`src/rtl/quadruples_counter_pkg.sv`:
```
// Shared constants and the small-binomial helper for the quadruple counter.
// choose_small evaluates C(n,r) for r<=4 as a falling-factorial quotient.
package quadruples_counter_pkg;

    localparam int SIZE_DEFAULT    = 100;
    localparam int COUNT_W_DEFAULT = 16;
    localparam int QUAD            = 4;
    localparam int K_MAX           = 4;

    // n<=255 keeps n(n-1)(n-2)(n-3) below 2^32, so the product never wraps.
    function automatic logic [31:0] choose_small(input logic [7:0] n, input logic [7:0] r);
        logic [31:0] n32;
        logic [31:0] res;
        n32 = {24'd0, n};
        res = 32'd0;
        if (n < r) begin
            res = 32'd0;
        end else begin
            case (r)
                8'd0:    res = 32'd1;
                8'd1:    res = n32;
                8'd2:    res = (n32 * (n32 - 32'd1)) / 32'd2;
                8'd3:    res = (n32 * (n32 - 32'd1) * (n32 - 32'd2)) / 32'd6;
                8'd4:    res = (n32 * (n32 - 32'd1) * (n32 - 32'd2) * (n32 - 32'd3)) / 32'd24;
                default: res = 32'd0;
            endcase
        end
        return res;
    endfunction

endpackage

```
`src/rtl/quadruples_counter_popcount.sv`:
```
// Combinational population count of a SIZE-bit vector (SIZE <= 255).
module qc_popcount
    import quadruples_counter_pkg::*;
#(
    parameter int SIZE = SIZE_DEFAULT
) (
    input  logic [SIZE-1:0] vec,
    output logic [7:0]      ones
);

    // Sum of all element bits; synthesis balances the chain into a tree.
    always_comb begin
        ones = 8'd0;
        for (int i = 0; i < SIZE; i++) begin
            ones = ones + {7'd0, vec[i]};
        end
    end

endmodule

```
`src/rtl/quadruples_counter.sv`:
```
// Four-stage pipeline counting index quadruples whose bit sum equals k,
// via C(P,k)*C(SIZE-P,4-k) with a saturating result.
module quadruples_counter
    import quadruples_counter_pkg::*;
#(
    parameter int SIZE    = SIZE_DEFAULT,
    parameter int COUNT_W = COUNT_W_DEFAULT
) (
    input  logic               clk,
    input  logic               rst,
    input  logic               valid_in,
    input  logic [SIZE-1:0]    input_array,
    input  logic [7:0]         k,
    output logic               valid_out,
    output logic [COUNT_W-1:0] count
);

    localparam logic [7:0]  SIZE_B    = 8'(SIZE);
    localparam logic [63:0] COUNT_MAX = (64'd1 << COUNT_W) - 64'd1;

    logic [SIZE-1:0]    arr_d, arr_q;
    logic [7:0]         k1_d, k1_q, k2_d, k2_q;
    logic               v1_d, v1_q, v2_d, v2_q, v3_d, v3_q, vo_d, vo_q;
    logic [7:0]         p_d, p_q, q_d, q_q;
    logic [31:0]        a_d, a_q, b_d, b_q;
    logic [COUNT_W-1:0] count_d, count_q;
    logic [7:0]         pop_s;
    logic [63:0]        product_s;

    qc_popcount #(.SIZE(SIZE)) u_popcount (
        .vec  (arr_q),
        .ones (pop_s)
    );

    // Next-state for all stages; only the result register is gated by valid.
    always_comb begin
        arr_d     = input_array;
        k1_d      = k;
        v1_d      = valid_in;
        p_d       = pop_s;
        q_d       = SIZE_B - pop_s;
        k2_d      = k1_q;
        v2_d      = v1_q;
        a_d       = (k2_q > 8'(K_MAX)) ? 32'd0 : choose_small(p_q, k2_q);
        b_d       = choose_small(q_q, 8'(QUAD) - k2_q);
        v3_d      = v2_q;
        product_s = {32'd0, a_q} * {32'd0, b_q};
        vo_d      = v3_q;
        count_d   = count_q;
        if (v3_q) begin
            if (product_s > COUNT_MAX) begin
                count_d = '1;
            end else begin
                count_d = product_s[COUNT_W-1:0];
            end
        end else begin
            count_d = count_q;
        end
    end

    // Pipeline registers, cleared asynchronously so in-flight work is dropped.
    always_ff @(posedge clk or posedge rst) begin
        if (rst) begin
            arr_q   <= '0;
            k1_q    <= 8'd0;
            v1_q    <= 1'b0;
            p_q     <= 8'd0;
            q_q     <= 8'd0;
            k2_q    <= 8'd0;
            v2_q    <= 1'b0;
            a_q     <= 32'd0;
            b_q     <= 32'd0;
            v3_q    <= 1'b0;
            vo_q    <= 1'b0;
            count_q <= '0;
        end else begin
            arr_q   <= arr_d;
            k1_q    <= k1_d;
            v1_q    <= v1_d;
            p_q     <= p_d;
            q_q     <= q_d;
            k2_q    <= k2_d;
            v2_q    <= v2_d;
            a_q     <= a_d;
            b_q     <= b_d;
            v3_q    <= v3_d;
            vo_q    <= vo_d;
            count_q <= count_d;
        end
    end

    assign valid_out = vo_q;
    assign count     = count_q;

endmodule

```
`config.mk`:
```
export PLATFORM = ihp-sg13g2
export DESIGN_NAME = quadruples_counter
export DESIGN_NICKNAME = d
export VERILOG_FILES = /design/src/rtl/quadruples_counter_pkg.sv /design/src/rtl/quadruples_counter_popcount.sv /design/src/rtl/quadruples_counter.sv
export SDC_FILE = /design/constraint.sdc
export NUM_CORES = 2
export LEC_CHECK = 0
export BUFFER_PORTS_ARGS = -buffer_cell sg13g2_buf_2
export CAP_MARGIN = 0
export CORE_MARGIN = 20
export CORE_UTILIZATION = 35
export DETAILED_ROUTE_END_ITERATION = 12
export SYNTH_ARGS = -nofsm -noshare
export SYNTH_HDL_FRONTEND = slang
export SYNTH_SLANG_ARGS = --single-unit
```
`constraint.sdc`:
```
create_clock -name clk -period 9.45 [get_ports clk]
set_clock_uncertainty 0.05 [all_clocks]
set_input_delay 1.4175 -clock clk [delete_from_list [all_inputs] [get_ports clk]]
set_output_delay 1.4175 -clock clk [all_outputs]
set_load 0.03 [all_outputs]
```
==> out/results.ini <==
[status]
outcome=complete, but fails checks
violations=negative setup slack

[critical_path]
slowest_delay_ns=0.24
cpMaxStageDelayCell=xor2_1
cp-end-kind=flop
r2r_cells=71
critical_path_class=flop to flop
critPathLaunchType=flop
cp.required_ns=9.56
worstPathArrival_ns=9.63
cp_max_fo=8

[place]
io_buffers=127
dpl.hpwl_um=295000
pre_cts_ws_ns=-0.572
place_congestion=0.556

[sta]
slew_violations=0
fin_crit_ns=9.51
worst_slew_pin_slew_ns=0.787
hold_violations=0
rsz0062_at_grt=true
period_share_pct=101
setup_violations=6
max_freq_ghz=0.105
drv_fanout=0
setup_slack_ns=-0.0624
max-slew-margin-rel_pct=68.6

[clock_tree]
path_clk_slew_ns=0.03
clk_path_buf_depth=3
cts_hold_buf=0
cts.sinks=205
cts_tree=built
cts_max_level=2
clk_latency_ns=0.29
cts_root_buf=buf_16
numCtsBuffers=32

[synth]
synth_seq_area_share_pct=7.13
synth_area_um2=141000
synth_cells=13400
syn_avg_cell_area_um2=10.5
synth.distinct_cells=42
ys_ff_latch=205
ys.warnings.count=1

[layout]
drive_gt1_share_pct=5.03
areaGrowthSynthToFinish_pct=3.23
n_antenna_cell=0
fill_cells=27400
final_nets=14100

[drt]
viasPerCell=6.41
wirelength_um=352000
drt-initial-drc-count=6252
avgRoutedWirePerCell_um=25.2
drt_pass1_iterations=5
num_vias=89400
ant_nets=0
route.detailed.drc=0

[global_routing]
grt_max_degree=9
grt_pass1_vias=83200
grt_use_total_pct=9.44
grt_first_pass_wirelength_um=536000
grt_overflow=0
antenna_found_initial=2

[floorplan]
dieWidth_um=675
taps=0
fp.dieH_um=675
fp-row-count=167
ios=128
start_util_pct=35.2
fp.dieArea_um2=455000
core-area_um2=400000

[flow_run]
drv_cap=0

[min_path]
hold_class=flop to flop
hold_depth=0

[area by class of cell]
| cell class | count | area, µm² | share of cell area, % |
|---|---|---|---|
| multi-input combinational | 11200 | 114000 | 78.6 |
| timing repair buffer | 2167 | 17300 | 11.9 |
| sequential | 205 | 10100 | 6.92 |
| inverter | 387 | 2120 | 1.46 |
| clock buffer | 34 | 1520 | 1.05 |
| tie | 8 | 58.1 | 0.0399 |
| clock inverter | 4 | 29.0 | 0.0200 |
[metal layers]
layer | track usage [%] | vias to the layer above | routed length [µm]
Metal1 | - | 45000 | -
Metal2 | 22.5 | 40500 | 167000
Metal3 | 15.3 | 3803 | 154000
Metal4 | 0.500 | 115 | 28900
Metal5 | 0.0988 | - | 1650
[cell usage in the layout, fill, tap and decap left out, types with 33 or more instances in the layout]
master and instances:
nor3_1 203, dfrbpq_1 188, and4_1 37, a221oi_1 243, and2_1 412, buf_1 1725, nor4_1 54, inv_1 382
and3_1 73, a22oi_1 297, or3_1 62, buf_2 363, xor2_1 583, a21oi_2 60, o21ai_1 1406, a21oi_1 908
nand4_1 84, or2_1 335, buf_8 44, nand3b_1 47, nor2b_1 217, nor2_1 1259, nand2_1 1916, nand2b_1 336
buf_16 33, xnor2_1 1714, nand3_1 341, a21o_1 259, mux2_1 145, buf_4 36
[cell families after synthesis]
logic type / after synthesis / share of synthesized area (%)
buf+inv: 2057 / 12.1
xor+xnor: 2297 / 23.7
other cells: 1 / 0.00515
compound gates: 3183 / 22.6
simple gates: 5521 / 32.5
flops: 205 / 7.13
mux: 152 / 1.99
[final timing paths]
kind / endpoint / slack [ns] / start
min in group asynchronous: k1_q[4] / 1.43 / rst
min reg2reg: k2_q[5] / 0.14 / k1_q[5]
max: b_q[2] / -0.06 / q_q[2]
min: k2_q[5] / 0.14 / k1_q[5]
max reg2reg: b_q[2] / -0.06 / q_q[2]
max in group asynchronous: a_q[19] / 6.43 / rst
[flip-flops by register name (all words and copies together), names as in the netlist, 6 cells and up]
| register | cells |
|---|---|
| p_q | 6 |
| k1_q | 8 |
| b_q | 28 |
| a_q | 28 |
| k2_q | 8 |
| count | 16 |
| q_q | 7 |
| arr_q | 100 |
[metrics by stage]
stage / hold WS (ns) / cell area, µm² / setup TNS (ns) / cells / utilization, %
after global routing: 0.145 / 145000 / -8.50 / 14000 / 36.3
after detailed placement: 0.134 / 141000 / -2.85 / 13700 / 35.2
after floorplan: 0.134 / 141000 / 0 / 13400 / -
final: 0.141 / 145000 / -0.224 / 14000 / 36.3
after global placement: 0.134 / 141000 / -1.97 / 13700 / 35.2
after CTS: 0.143 / 143000 / 0 / 13700 / 35.7
[repair_timing]
action	in CTS	in global routing
endpoints found under the setup margin	11	38
setup buffers	34	222
pin swaps	33	274
gates resized for setup	24	243
[cells in the mapped netlist, drive strengths merged]
library cell  count  area share (%)
and4             38            0.39
nand3b           47            0.42
nor4             71            0.61
or4              20            0.21
mux2            150             1.9
dfrbpq          205             7.1
tielo             1          0.0052
o21ai          1406             9.1
a22oi           297             2.3
nand2b          342             2.2
a221oi          243             2.5
nand3           341             2.2
buf            1670              11
a21o            269             2.4
xor2            583             6.0
nand2          1944              10
or3              62            0.56
inv             387             1.5
and2            423             2.7
nor2b           221             1.4
nor3            223             1.5
mux4              2           0.054
a21oi           968             6.3
nand4            84            0.65
xnor2          1714              18
or2             337             2.2
and3             80            0.72
nor2           1288             6.7
[worst max-delay path, delay by kind of cell, from the launching register on]
family	cells	cell delay (ns)
AOI/OAI and AO/OA	17	2.37
buffers and inverters	17	1.91
and+or+nand+nor	26	3.11
xor gates and xnor gates	11	1.69
DFF	1	0.23
Power is left out: the tool's default activity adds up to more than one toggle a clock period on the data nets, which glitch-free logic cannot reach.
